$ cat src/rtl/symbol_framer.sv
// symbol_framer: byte stream to 5-bit symbols for the 3-dimension modulator.
// Frames get a preamble, each symbol is held for SAMPLES_PER_SYMBOL clocks.
module symbol_framer #(
    parameter int DIM0_WIDTH         = 2,
    parameter int DIM1_WIDTH         = 2,
    parameter int DIM2_WIDTH         = 1,
    parameter int SAMPLES_PER_SYMBOL = 10,
    parameter int COUNTER_SIZE       = 4,
    parameter int PREAMBLE_LEN       = 4,
    parameter logic [DIM0_WIDTH+DIM1_WIDTH+DIM2_WIDTH-1:0] PREAMBLE_SYM = 5'b10101,
    parameter logic [DIM0_WIDTH+DIM1_WIDTH+DIM2_WIDTH-1:0] IDLE_SYM     = 5'b00000
) (
    input  logic                  clk,
    input  logic                  rst,
    input  logic [7:0]            in_data,
    input  logic                  in_valid,
    input  logic                  in_last,
    output logic                  in_ready,
    output logic [DIM0_WIDTH-1:0] x0,
    output logic [DIM1_WIDTH-1:0] x1,
    output logic [DIM2_WIDTH-1:0] x2,
    output logic                  sym_start,
    output logic                  busy,
    output logic                  underrun
);

    localparam int SYM_W = DIM0_WIDTH + DIM1_WIDTH + DIM2_WIDTH;
    localparam int BUF_W = SYM_W + 7;
    localparam int BC_W  = $clog2(BUF_W + 1);
    localparam int PRE_W = $clog2(PREAMBLE_LEN + 1);

    typedef enum logic [1:0] {
        S_IDLE = 2'd0,
        S_PRE  = 2'd1,
        S_DATA = 2'd2
    } state_t;

    state_t                  state;
    state_t                  state_nx;
    logic [COUNTER_SIZE-1:0] sample_cnt;
    logic                    boundary;
    logic [BUF_W-1:0]        buffer;
    logic [BC_W-1:0]         bit_cnt;
    logic                    last_seen;
    logic [PRE_W-1:0]        pre_cnt;
    logic [PRE_W-1:0]        pre_nx;
    logic [SYM_W-1:0]        sym;
    logic [SYM_W-1:0]        sym_nx;
    logic                    und_nx;
    logic                    data_rule;
    logic                    consume;
    logic                    drain;
    logic                    clear_last;
    logic                    accept;
    logic [BUF_W-1:0]        ins;

    assign boundary = (sample_cnt == COUNTER_SIZE'(SAMPLES_PER_SYMBOL - 1));

    // State register, symbol timing and bit buffer.
    always_ff @(posedge clk) begin
        if (!rst) begin
            state      <= S_IDLE;
            sample_cnt <= '0;
            bit_cnt    <= '0;
            buffer     <= '0;
            last_seen  <= 1'b0;
            pre_cnt    <= '0;
            sym        <= IDLE_SYM;
            sym_start  <= 1'b0;
            underrun   <= 1'b0;
        end else begin
            sample_cnt <= boundary ? '0 : sample_cnt + COUNTER_SIZE'(1);
            sym_start  <= boundary;
            state      <= state_nx;
            pre_cnt    <= pre_nx;
            sym        <= sym_nx;
            underrun   <= und_nx;
            if (accept) begin
                buffer    <= buffer | ins;
                bit_cnt   <= bit_cnt + BC_W'(8);
                last_seen <= last_seen | in_last;
            end else if (consume) begin
                buffer  <= buffer << SYM_W;
                bit_cnt <= bit_cnt - BC_W'(SYM_W);
            end else if (drain) begin
                buffer  <= '0;
                bit_cnt <= '0;
            end
            if (clear_last) begin
                last_seen <= 1'b0;
            end
        end
    end

    // Next-state and symbol choice, evaluated only at a boundary.
    always_comb begin
        state_nx   = state;
        pre_nx     = pre_cnt;
        sym_nx     = sym;
        und_nx     = underrun;
        data_rule  = 1'b0;
        consume    = 1'b0;
        drain      = 1'b0;
        clear_last = 1'b0;
        if (boundary) begin
            und_nx = 1'b0;
            sym_nx = IDLE_SYM;
            unique case (state)
                S_IDLE: begin
                    if (bit_cnt != '0) begin
                        sym_nx   = PREAMBLE_SYM;
                        pre_nx   = PRE_W'(1);
                        state_nx = S_PRE;
                    end
                end
                S_PRE: begin
                    if (pre_cnt < PRE_W'(PREAMBLE_LEN)) begin
                        sym_nx = PREAMBLE_SYM;
                        pre_nx = pre_cnt + PRE_W'(1);
                    end else begin
                        state_nx  = S_DATA;
                        data_rule = 1'b1;
                    end
                end
                S_DATA: begin
                    data_rule = 1'b1;
                end
                default: begin
                    state_nx = S_IDLE;
                end
            endcase
            if (data_rule) begin
                if (bit_cnt >= BC_W'(SYM_W)) begin
                    sym_nx  = buffer[BUF_W-1 -: SYM_W];
                    consume = 1'b1;
                end else if (bit_cnt != '0 && last_seen) begin
                    // Bits below bit_cnt are always zero: LSB padding.
                    sym_nx = buffer[BUF_W-1 -: SYM_W];
                    drain  = 1'b1;
                end else if (last_seen) begin
                    state_nx   = S_IDLE;
                    clear_last = 1'b1;
                end else begin
                    und_nx = 1'b1;
                end
            end
        end
    end

    // Handshake, status and symbol slicing onto the modulator inputs.
    always_comb begin
        in_ready = rst && !last_seen && (bit_cnt < BC_W'(SYM_W));
        accept   = in_valid && in_ready;
        ins      = {in_data, {(BUF_W-8){1'b0}}} >> bit_cnt;
        busy     = (state != S_IDLE) || (bit_cnt != '0);
        x0       = sym[SYM_W-1 -: DIM0_WIDTH];
        x1       = sym[DIM1_WIDTH+DIM2_WIDTH-1 : DIM2_WIDTH];
        x2       = sym[DIM2_WIDTH-1:0];
    end

endmodule
$ cat config.mk
export PLATFORM = asap7
export DESIGN_NAME = symbol_framer
export DESIGN_NICKNAME = d
export VERILOG_FILES = /design/src/rtl/symbol_framer.sv
export SDC_FILE = /design/constraint.sdc
export NUM_CORES = 1
export LEC_CHECK = 0
export ABC_CLOCK_PERIOD_IN_PS = 570
export BUFFER_PORTS_ARGS = -buffer_cell BUFx2_ASAP7_75t_R
export CAP_MARGIN = 20
export CORE_ASPECT_RATIO = 0.9
export CORE_MARGIN = 2.5
export CORE_UTILIZATION = 45
export CORNER = WC
export DETAILED_ROUTE_END_ITERATION = 10
export GPL_ROUTABILITY_DRIVEN = 1
export GPL_TIMING_DRIVEN = 0
export SLEW_MARGIN = 10
export SYNTH_ARGS = -nofsm -noshare
export SYNTH_HDL_FRONTEND = slang
export SYNTH_SLANG_ARGS = --single-unit
$ cat constraint.sdc
# times in ps, capacitances in fF
create_clock -name clk -period 570 [get_ports clk]
set_clock_uncertainty 20 [all_clocks]
set_input_delay 28.5 -clock clk [delete_from_list [all_inputs] [get_ports clk]]
set_output_delay 28.5 -clock clk [all_outputs]
set_load 0.5 [all_outputs]
==> impl_results.rst, run 1 <==
.. list-table::
   :header-rows: 1

   * - Metric
     - Value
   * - Top flip-flop cell by instance count after synthesis
     - DFFHQNx1
   * - Number of cells on the worst hold path
     - 4
   * - Htree depth
     - 2
   * - Routed wire length on M3
     - 280 um
   * - Die width
     - 13.7 um
   * - Finished Layout Cells
     - 340
   * - Critical path data arrival time
     - 538 ps
   * - Yosys top cell area share
     - 31.6%
   * - Global-route wire length before repair
     - 1.03 mm
   * - Startpoint of the lowest-slack hold path
     - in_valid
   * - Routed length on M2
     - 274 um
   * - Leakage dissipation
     - 0.455 uW
   * - Die height
     - roughly 13 um
   * - Power density over cell area
     - 3130 nW/um^2
   * - Post-synthesis cell area
     - 30.5 sq um
   * - DRC Markers
     - 0
   * - Amount of wire on M4 after detailed routing
     - 60 um
   * - Post-synth ARST share
     - 0%
   * - Synth Area per Inst
     - 0.119 sq um
   * - Worst stage delay on the critical path
     - around 120 ps
   * - Starting density of the core
     - a little under half
   * - Count of buffers inserted at the top-level ports
     - 19
   * - Period utilisation layout
     - 88.2%
   * - Routability Congestion
     - 0.538
   * - Post-synthesis sequential area ratio
     - a little under a third
   * - Antenna diode count
     - 0
   * - Number of nets in the layout
     - 295
   * - Post-Synthesis Net Count
     - ~270
   * - Post-CTS setup-driven buffer insertion count
     - 0
   * - I/O pin cnt
     - 21
   * - Largest net degree at the start of global routing
     - 11
   * - Number of cell rows
     - 28
   * - Final wirelength
     - 629 um
   * - Clock latency reported for the late side of the worst-skew pair
     - just under 80 ps
   * - Total of endpoints with negative setup slack in the final report
     - 0
   * - Placed cells
     - 330
   * - All-layer global routing usage
     - 4.47%
   * - Vias per cell
     - 6.90
   * - Worst reg2reg path startpoint
     - state[0]$_SDFFE_PN0P_
   * - CTS max path bufs
     - 2
   * - Clk slew on worst S/H paths
     - around 53 ps
   * - Final Critical Period
     - slightly above 500 ps
   * - Slack of the worst reg-to-reg path
     - ~67 ps
   * - Critical path cell sequence
     - NOR2x2 -> NAND2x2 -> AOI221x1 -> BUFx6f -> OR4x1 -> NAND3x1
   * - Initial DRT Pass Iterations
     - 2
   * - Setup total negative slack
     - 0 ps
   * - Cell at the root of the clock tree
     - BUFx2
   * - Max Freq
     - around 2.0 GHz
   * - Number of vias in the routed layout
     - 2347
   * - Total CTS buffers
     - 5
   * - WHS Endpoint
     - buffer[6]$_SDFFE_PN0P_
   * - Path depth of the worst reg2reg path
     - 6
   * - Type of the most critical hold path
     - in -> reg
   * - Final-report max-slew violation count
     - 0
   * - Final worst hold slack
     - between 2 and 3 ps
   * - Synthesized netlist cell count
     - ~260
   * - Slew at the pin closest to its max-slew limit
     - 177 ps
   * - Final hold viol count
     - 0
   * - Post-detailed-placement half-perimeter wirelength
     - just under 500 um
   * - Critical Path Source Type
     - flip-flop
   * - Post-synthesis to final-layout area growth
     - 12.4%
   * - Critical setup path kind
     - reg -> reg
   * - Die area
     - between 150 and 200 sq um
   * - Max rail drop VDD
     - roughly 810 uV
   * - Slowest library cell on the worst path
     - DFFHQNx1
   * - Highest net fanout along the worst path
     - 10
   * - Average wire per cell in the routed design
     - between 1.5 and 2 um
   * - Total power consumption of the routed design
     - 107 uW
   * - Count of nets left with antenna violations after detail routing
     - 0
   * - Synthesis Warnings
     - 1
   * - Placement Setup Slack
     - 81.0 ps
   * - Required time at the endpoint of the critical path
     - 605 ps
   * - Library cell occupying the most area in the post-synthesis netlist
     - DFFHQNx1
   * - Leading cell types by total area after synthesis
     - DFFHQNx1, AND2x2, OA211x2
   * - # Max-Cap Violations
     - 0
   * - Clock tree from TritonCTS
     - done
   * - Setup repair after global routing missed its margin
     - false
   * - Number of distinct library cells after synthesis
     - 35
   * - Crit Reg-Reg Endpoint
     - buffer[7]$_SDFFE_PN0P_
   * - Area of the placeable core
     - 64.9 sq um
   * - Overflow left after global routing
     - 0
   * - Clock sink count
     - 33
   * - Number of global-route vias before repair
     - ~2100
   * - Initial detailed-routing violation count
     - between 80 and 90
   * - Worst path setup slack after routing
     - 67.2 ps
   * - Critical path endpoint category
     - flip-flop
   * - Status
     - complete, no violations
   * - Flops & latches, synth
     - 33
   * - Proportion of layout cells with a drive suffix above 1
     - 40.5%
   * - Cell types with the highest counts after synthesis
     - DFFHQNx1, INVx1, AND2x2
   * - Rel. slew slack
     - between 40% and 50%
-- critical path, delay by kind of cell, from the launching register on --
family | cells | cell delay, ps
flops | 1 | 121
buf+inv | 1 | 67
compound gates | 1 | 97
simple gates | 4 | 173
-- metrics by stage --
step	utilization, %	area [sq um]
after floorplan	-	30.5
after global placement	51.6	33.5
after detailed placement	51.6	33.5
after CTS	52.8	34.3
after global routing	52.8	34.3
final	52.8	34.3
-- worst max-delay path by stage --
| stage | from | end | slack [ps] | cells after the start |
|---|---|---|---|---|
| 2_1_floorplan | state[0]$_SDFFE_PN0P_ | buffer[7]$_SDFFE_PN0P_ | 123 | 6 |
| 3_3_place_gp | state[0]$_SDFFE_PN0P_ | buffer[7]$_SDFFE_PN0P_ | 81 | 6 |
| 3_5_place_dp | state[0]$_SDFFE_PN0P_ | buffer[7]$_SDFFE_PN0P_ | 81 | 6 |
| 4_1_cts | state[0]$_SDFFE_PN0P_ | buffer[7]$_SDFFE_PN0P_ | 69 | 6 |
| 5_1_grt | state[0]$_SDFFE_PN0P_ | buffer[7]$_SDFFE_PN0P_ | 52 | 6 |
| 6_report | state[0]$_SDFFE_PN0P_ | buffer[7]$_SDFFE_PN0P_ | 67 | 6 |
-- kinds of logic (layout without fill, tap and decap cells) --
kind of cell	after synthesis	after routing	synth area share, %
and+or+nand+nor	87	87	26.7
AOI/OAI and AO/OA	76	76	28.6
buffers and inverters	56	85	11.6
DFF	33	33	31.6
xor gates and xnor gates	2	2	1.05
adders and majority gates	1	1	0.431
-- flip-flops by register name, summed over array words and instances (netlist names) --
| register | count |
|---|---|
| buffer | 12 |
| pre_cnt | 3 |
| bit_cnt | 4 |
| underrun | 1 |
| state | 2 |
| sym_start | 1 |
| sym | 5 |
| sample_cnt | 4 |
| last_seen | 1 |
-- repair_timing --
| item | in CTS | in global routing |
|---|---|---|
| resized for setup | 0 | 0 |
| hold buffers | 2 | 0 |
| hold endpoints to repair | 2 | 0 |
-- report_power, final --
| group | internal [uW] | switching [uW] | total, uW |
|---|---|---|---|
| logic | 9.27 | 10.0 | 19.6 |
| clock network | 11.4 | 19.0 | 30.5 |
| registers | 55.9 | 1.24 | 57.2 |
| total | 76.6 | 30.3 | 107 |
-- layout by cell type (no fill, tap or decap), types with 6 or more instances in the layout --
master,synthesis,layout
BUFx2,12,39
INVx1,33,33
DFFHQNx1,33,33
AND2x2,23,23
AO21x1,19,19
NAND2x1,18,18
OA211x2,16,16
AND3x1,14,14
OA21x2,10,10
AOI21x1,9,9
OR4x1,6,6
BUFx6f,6,6
AO221x1,6,6
NOR2x1,6,6
-- routing by layer --
metal | part of all wire [%] | vias to the layer above | GRT usage [%]
M4 | 9.5 | 15 | 1.82
M1 | - | 938 | -
M6 | 0 | 0 | 0
M3 | 45 | 117 | 8.05
M5 | 2.1 | 0 | 0.943
M7 | 0 | - | 0
M2 | 44 | 1277 | 10.9
-- layout make-up --
type | count | area [sq um]
fill | 398 | 30.6
timing repair buffer | 21 | 1.53
clock inverter | 1 | 0.0729
inverter | 36 | 1.62
tap | 56 | 1.63
buffer | 20 | 1.92
clock buffer | 7 | 0.554
multi-input combinational | 166 | 17.3
sequential | 33 | 9.62
No activity file was read; power rests on OpenSTA's default activity.
==> run 2: changes to the inputs <==
--- a/config.mk
+++ b/config.mk
@@ -5,6 +5,7 @@
 export SDC_FILE = /design/constraint.sdc
 export NUM_CORES = 1
 export LEC_CHECK = 0
+export ABC_AREA = 1
 export ABC_CLOCK_PERIOD_IN_PS = 570
 export BUFFER_PORTS_ARGS = -buffer_cell BUFx2_ASAP7_75t_R
 export CAP_MARGIN = 20
==> impl_results.rst, run 2 <==
.. list-table::
   :header-rows: 1

   * - Metric
     - Value
   * - Placement Cell Area
     - 37.3 sq um
   * - Total of hold buffers inserted after clock tree synthesis
     - 3
   * - Number of vias in the routed layout
     - 2371
   * - Total power consumption of the routed design
     - roughly 110 uW
   * - Highest net fanout along the worst path
     - 10
   * - Switching power summed over all nets
     - 31.7 uW
   * - Die height
     - around 13 um
   * - I/O pin cnt
     - 21
   * - Status
     - complete, no violations
   * - Most frequent standard cell in the layout excluding fill and tap cells
     - AOI21x1
   * - Top flip-flop cell by instance count after synthesis
     - DFFHQNx1
   * - Top Registers
     - buffer: 12 flops, sym: 5 flops
   * - Type of the most critical hold path
     - in -> reg
   * - Yosys top cell area share
     - 28.2%
   * - Largest net degree at the start of global routing
     - 11
   * - Die area
     - 188 sq um
   * - Slack of the worst reg-to-reg path
     - 106 ps
   * - Rel. slew slack
     - 50.0%
   * - Proportion of layout cells with a drive suffix above 1
     - 21.9%
   * - Post-detailed-placement half-perimeter wirelength
     - between 500 and 600 um
   * - Most instantiated library cell after synthesis
     - AOI21x1
   * - Proportion of power drawn by the clock network
     - 32.6%
   * - Final wirelength
     - 676 um
   * - Critical Path Source Type
     - flip-flop
   * - Global-route wire length before repair
     - 1.12 mm
   * - Overflow left after global routing
     - 0
   * - Power density over cell area
     - 2920 nW/um^2
   * - Final Critical Period
     - 464 ps
   * - Area of the placeable core
     - 71.5 sq um
   * - Clock latency reported for the late side of the worst-skew pair
     - between 70 and 80 ps
   * - Setup repair after global routing missed its margin
     - false
   * - Die width
     - 14.2 um
   * - Critical path endpoint category
     - flip-flop
   * - Relative contribution of sequential cells to total power
     - 50.8%
   * - Crit Reg-Reg Endpoint
     - buffer[5]$_SDFFE_PN0P_
   * - Clk slew on worst S/H paths
     - between 50 and 60 ps
   * - Htree depth
     - 2
   * - DRC Markers
     - 0
   * - Initial detailed-routing violation count
     - 38
   * - Worst reg2reg path startpoint
     - state[0]$_SDFFE_PN0P_
   * - Final-report max-slew violation count
     - 0
   * - Post-synthesis sequential area ratio
     - between 20 and 30%
   * - Antenna diode count
     - 0
   * - Library cell occupying the most area in the post-synthesis netlist
     - DFFHQNx1
   * - Clock sink count
     - 33
   * - Finished Layout Cells
     - 373
   * - Critical path data arrival time
     - around 500 ps
   * - Max rail drop VDD
     - 1070 uV
   * - Cell types with the highest counts after synthesis
     - AOI21x1, INVx1, NOR2x1
   * - Average wire per cell in the routed design
     - approximately 1.8 um
   * - Flops & latches, synth
     - 33
   * - Initial DRT Pass Iterations
     - 3
   * - Internal power consumption
     - 79.7 uW
   * - Routed length on M2
     - 308 um
   * - Number of cells on the worst hold path
     - 5
   * - Post-CTS setup-driven buffer insertion count
     - 0
   * - Fillcell total
     - 423
   * - Placed cells
     - around 360
   * - Number of nets in the layout
     - 326
   * - Starting density of the core
     - 47.7%
   * - Top reg by flops
     - buffer
   * - Total of endpoints with negative setup slack in the final report
     - 0
   * - All-layer global routing usage
     - 4.52%
   * - Startpoint of the lowest-slack hold path
     - in_data[7]
   * - Clock tree from TritonCTS
     - done
   * - WHS Endpoint
     - buffer[11]$_SDFFE_PN0P_
   * - Path depth of the worst reg2reg path
     - 8
   * - Leakage dissipation
     - 0.462 uW
   * - Slowest library cell on the worst path
     - DFFHQNx1
   * - Routed wire length on M3
     - 307 um
   * - Number of distinct library cells after synthesis
     - 26
   * - Post-synthesis to final-layout area growth
     - 12.2%
   * - # Max-Cap Violations
     - 0
   * - CTS max path bufs
     - 2
   * - Count of nets left with antenna violations after detail routing
     - 0
   * - Post-Synthesis Net Count
     - 296
   * - Max Freq
     - 2.15 GHz
   * - Cell at the root of the clock tree
     - BUFx2
   * - Commonest non-fill, non-tap cells in the layout
     - AOI21x1, INVx1, NOR2x1
   * - Flip-flop count of the largest register, all copies and words added
     - 12
   * - Total CTS buffers
     - 5
   * - Post-route standard cell area excluding fillers
     - 38.3 sq um
   * - Synth Area per Inst
     - between 0.1 and 0.15 sq um
   * - Post-synthesis cell area
     - 34.1 sq um
   * - Post-synth ARST share
     - 0%
   * - Setup total negative slack
     - 0 ps
   * - Critical path cell sequence
     - INVx1 -> OAI21x1 -> NAND2x2 -> NOR2x1 -> NAND2x2 -> BUFx12f -> OAI21x1 -> NOR2x2
   * - Period utilisation layout
     - 81.5%
   * - Final hold viol count
     - 0
   * - Critical setup path kind
     - reg -> reg
   * - Worst stage delay on the critical path
     - approximately 120 ps
   * - Post-CTS Resized
     - 0
   * - Number of global-route vias before repair
     - 2285
   * - Required time at the endpoint of the critical path
     - about 600 ps
   * - Synthesized netlist cell count
     - approximately 280
   * - Slew at the pin closest to its max-slew limit
     - around 160 ps
   * - Leading cell types by total area after synthesis
     - DFFHQNx1, AOI21x1, NOR2x1
   * - Combinational cell fraction of total power
     - 16.5%
   * - Number of cell rows
     - 29
   * - Count of buffers inserted at the top-level ports
     - 20
   * - Routability Congestion
     - 0.561
   * - Amount of wire on M4 after detailed routing
     - between 30 and 40 um
   * - Synthesis Warnings
     - 1
   * - Vias per cell
     - 6.36
   * - Switching part of the total
     - 28.3%
## run 2: cells by family after synthesis
logic type	share of synthesized area, %
AO/OA/AOI/OAI	30.7
XOR/XNOR	0.470
AND/OR/NAND/NOR	32.2
buffers and inverters	8.46
flip-flops	28.2
## run 2: worst max-delay path by stage
stage | from | endpoint | cells after the start
6_report | state[0]$_SDFFE_PN0P_ | buffer[5]$_SDFFE_PN0P_ | 8
5_1_grt | state[0]$_SDFFE_PN0P_ | buffer[7]$_SDFFE_PN0P_ | 8
4_1_cts | bit_cnt[2]$_SDFFE_PN0P_ | in_ready | 5
3_5_place_dp | sample_cnt[1]$_SDFF_PP0_ | buffer[5]$_SDFFE_PN0P_ | 8
3_3_place_gp | state[0]$_SDFFE_PN0P_ | buffer[5]$_SDFFE_PN0P_ | 8
2_1_floorplan | state[0]$_SDFFE_PN0P_ | buffer[5]$_SDFFE_PN0P_ | 8
## run 2: layout make-up
type                       count  area [sq um]  share of cell area [%]
multi-input combinational    202          21.6                    56.4
inverter                      38          1.71                    4.46
buffer                        11          1.18                    3.08
timing repair buffer          23          1.68                    4.38
tap                           58          1.69                    4.42
clock buffer                   8         0.802                    2.09
sequential                    33          9.62                    25.1
## run 2: metrics by stage
| stage | hold slack (ps) | setup WS [ps] | utilization [%] |
|---|---|---|---|
| after floorplan | 21.8 | 159 | - |
| after global placement | 55.3 | 118 | 52.2 |
| after detailed placement | 55.4 | 116 | 52.2 |
| after CTS | 0.495 | 106 | 53.6 |
| after global routing | 2.15 | 85.8 | 53.6 |
| final | 2.17 | 106 | 53.6 |
## run 2: layer usage
layer	GRT usage (%)	share of wire, %	up-vias
M1	-	-	992
M2	11.2	46	1283
M3	8.16	45	72
M4	1.58	5.6	24
M5	0.997	3.3	0
M6	0	0	0
M7	0	0	-
## run 2: power groups by stage
| stage | logic (uW) | registers (uW) | clock network (uW) |
|---|---|---|---|
| 6_report | 18.5 | 56.9 | 36.5 |
| 5_1_grt | 19.5 | 57.0 | 38.5 |
| 4_1_cts | 18.6 | 56.9 | 36.8 |
| 3_5_place_dp | 18.3 | 59.3 | 0 |
| 3_3_place_gp | 18.2 | 59.2 | 0 |
| 2_1_floorplan | 14.6 | 59.1 | 0 |
## run 2: worst max-delay path: cells and delay by family (launching register included)
family | cells | cell delay, ps
simple gates | 4 | 142
flops | 1 | 119
buf+inv | 2 | 101
compound gates | 2 | 56
==> run 3: changes to the inputs <==
--- a/config.mk
+++ b/config.mk
@@ -6,7 +6,7 @@
 export NUM_CORES = 1
 export LEC_CHECK = 0
 export ABC_AREA = 1
-export ABC_CLOCK_PERIOD_IN_PS = 570
+export ABC_CLOCK_PERIOD_IN_PS = 385
 export BUFFER_PORTS_ARGS = -buffer_cell BUFx2_ASAP7_75t_R
 export CAP_MARGIN = 20
 export CORE_ASPECT_RATIO = 0.9
@@ -16,6 +16,7 @@
 export DETAILED_ROUTE_END_ITERATION = 10
 export GPL_ROUTABILITY_DRIVEN = 1
 export GPL_TIMING_DRIVEN = 0
+export PLACE_DENSITY = 0.67
 export SLEW_MARGIN = 10
 export SYNTH_ARGS = -nofsm -noshare
 export SYNTH_HDL_FRONTEND = slang
==> constraint.sdc (replaced) <==
# times in ps, capacitances in fF
create_clock -name clk -period 385 [get_ports clk]
set_clock_uncertainty 20 [all_clocks]
set_input_delay 19.25 -clock clk [delete_from_list [all_inputs] [get_ports clk]]
set_output_delay 19.25 -clock clk [all_outputs]
set_load 0.5 [all_outputs]
==> impl_results.rst, run 3 (synthesized netlist as in run 2, its figures left out) <==
.. list-table::
   :header-rows: 1

   * - Metric
     - Value
   * - Status
     - complete, but fails checks
   * - Failing checks
     - setup timing
   * - Proportion of layout cells with a drive suffix above 1
     - 38.2%
   * - Critical path endpoint category
     - flip-flop
   * - WHS Endpoint
     - last_seen$_SDFFE_PP0P_
   * - Worst path setup slack after routing
     - -27.1 ps
   * - Critical path data arrival time
     - 449 ps
   * - Number of cells on the worst hold path
     - 5
   * - Die area
     - roughly 190 sq um
   * - # Max-Cap Violations
     - 0
   * - Count of buffers inserted at the top-level ports
     - 20
   * - Leakage dissipation
     - 0.604 uW
   * - Worst reg2reg path startpoint
     - bit_cnt[0]$_SDFFE_PN0P_
   * - Flip-flop count of the largest register, all copies and words added
     - 12
   * - Routed wire length on M3
     - 349 um
   * - Routability Congestion
     - 0.565
   * - Total CTS buffers
     - 5
   * - Final Critical Period
     - ~410 ps
   * - Top reg by flops
     - buffer
   * - Highest net fanout along the worst path
     - 5
   * - Initial DRT Pass Iterations
     - 4
   * - Max rail drop VDD
     - 1590 uV
   * - Clock latency reported for the late side of the worst-skew pair
     - between 70 and 80 ps
   * - Cell at the root of the clock tree
     - BUFx2
   * - Placed cells
     - 362
   * - Critical Path Source Type
     - flip-flop
   * - Die width
     - roughly 14 um
   * - Max Freq
     - 2.43 GHz
   * - Final worst hold slack
     - between 4 and 5 ps
   * - Starting density of the core
     - between 40% and 50%
   * - Total of endpoints with negative setup slack in the final report
     - 22
   * - Slack of the worst reg-to-reg path
     - -27 ps
   * - Area of the placeable core
     - slightly above 70 sq um
   * - Die height
     - 13.3 um
   * - Commonest non-fill, non-tap cells in the layout
     - BUFx2, AOI21x1, DFFHQNx1
   * - Slew at the pin closest to its max-slew limit
     - 111 ps
   * - Number of nets in the layout
     - about 380
   * - Count of nets left with antenna violations after detail routing
     - 0
   * - All-layer global routing usage
     - 4.59%
   * - Number of global-route vias before repair
     - 2435
   * - Average wire per cell in the routed design
     - 1.74 um
   * - Post-detailed-placement half-perimeter wirelength
     - a little over 500 um
   * - Antenna diode count
     - 0
   * - Global-route wire length before repair
     - about 1.1 mm
   * - Setup repair after global routing missed its margin
     - true
   * - Vias per cell
     - 6.30
   * - Routed length on M2
     - about 300 um
   * - Initial detailed-routing violation count
     - 49
   * - Amount of wire on M4 after detailed routing
     - 66 um
   * - Top Registers
     - buffer: 12 flops, sym: 5 flops
   * - Largest net degree at the start of global routing
     - 11
   * - Number of cell rows
     - 29
   * - Most frequent standard cell in the layout excluding fill and tap cells
     - BUFx2
   * - Number of vias in the routed layout
     - 2660
   * - Period utilisation layout
     - 107%
   * - Startpoint of the lowest-slack hold path
     - in_last
   * - DRC Markers
     - 0
   * - Clock tree from TritonCTS
     - done
   * - Htree depth
     - 2
   * - Type of the most critical hold path
     - in -> reg
   * - Final hold viol count
     - 0
   * - I/O pin cnt
     - 21
   * - Critical setup path kind
     - reg -> reg
   * - Required time at the endpoint of the critical path
     - about 420 ps
   * - Clock sink count
     - 33
   * - Path depth of the worst reg2reg path
     - 10
   * - Finished Layout Cells
     - 422
   * - Final-report max-slew violation count
     - 0
   * - Power density over cell area
     - 3690 nW/um^2
   * - Final wirelength
     - 733 um
   * - Clk slew on worst S/H paths
     - 47 ps
   * - Overflow left after global routing
     - 0
   * - Rel. slew slack
     - 65.2%
   * - CTS max path bufs
     - 2
   * - Crit Reg-Reg Endpoint
     - sym[3]$_SDFFE_PN0P_
   * - Post-synthesis to final-layout area growth
     - 29.1%
   * - Placement Setup Slack
     - -53.9 ps
[run 3: how the worst max path moves through the flow]
stage	from	endpoint	slack (ps)	cells past startpoint
floorplan	sample_cnt[1]$_SDFF_PP0_	buffer[5]$_SDFFE_PN0P_	-13	8
global placement	sample_cnt[1]$_SDFF_PP0_	buffer[5]$_SDFFE_PN0P_	-55	8
detailed placement	sample_cnt[1]$_SDFF_PP0_	buffer[5]$_SDFFE_PN0P_	-54	8
CTS	bit_cnt[3]$_SDFFE_PN0P_	in_ready	-31	5
global route	bit_cnt[0]$_SDFFE_PN0P_	sym[1]$_SDFFE_PN0P_	-38	10
finish	bit_cnt[0]$_SDFFE_PN0P_	sym[3]$_SDFFE_PN0P_	-27	10
[run 3: timing repair]
item	CTS	global route
gates cloned	1	1
pin swaps	9	13
setup buffers	25	23
endpoints found under the setup margin	30	30
endpoints found under the hold margin	5	0
hold buffers	4	0
gates resized for setup	14	32
[run 3: cell type report]
| cell class | count | area, sq um |
|---|---|---|
| Fill cell | 386 | 27.4 |
| Multi-Input combinational cell | 202 | 22.7 |
| Sequential cell | 33 | 9.62 |
| Timing Repair Buffer | 73 | 6.24 |
| Inverter | 38 | 1.94 |
| Tap cell | 58 | 1.69 |
| Buffer | 11 | 1.25 |
| Clock buffer | 7 | 0.554 |
[run 3: critical path, cell delays in order (launching register included)]
cell      delay [ps]
DFFHQNx1          89
BUFx6f            35
NAND2x2           23
AOI21x1           30
BUFx3             35
AOI21x1           30
NAND2x2           25
BUFx6f            34
BUFx6f            27
NOR2x1            12
AO21x1            28
[run 3: metrics by stage]
step | util (%) | cell area [sq um] | power (uW) | setup TNS [ps]
after detailed placement | 52.2 | 37.3 | 114 | -777
after CTS | 57.1 | 40.8 | 158 | -443
after floorplan | - | 34.2 | 109 | -101
after global placement | 52.2 | 37.3 | 114 | -809
after global routing | 61.6 | 44.0 | 167 | -609
final | 61.6 | 44.0 | 163 | -362
[run 3: routing by layer]
| layer | vias to the layer above | track usage [%] | share of wire, % |
|---|---|---|---|
| M6 | 0 | 0 | 0 |
| M3 | 144 | 8.52 | 48 |
| M4 | 29 | 1.45 | 9.0 |
| M1 | 1088 | - | - |
| M7 | - | 0 | 0 |
| M2 | 1399 | 11.0 | 40 |
| M5 | 0 | 1.38 | 2.9 |
[run 3: report_power, final]
group / total [uW] / internal [uW] / switching [uW]
registers: 83.9 / 82.1 / 1.77
clock network: 42.6 / 16.0 / 26.6
logic: 36.1 / 15.4 / 20.1
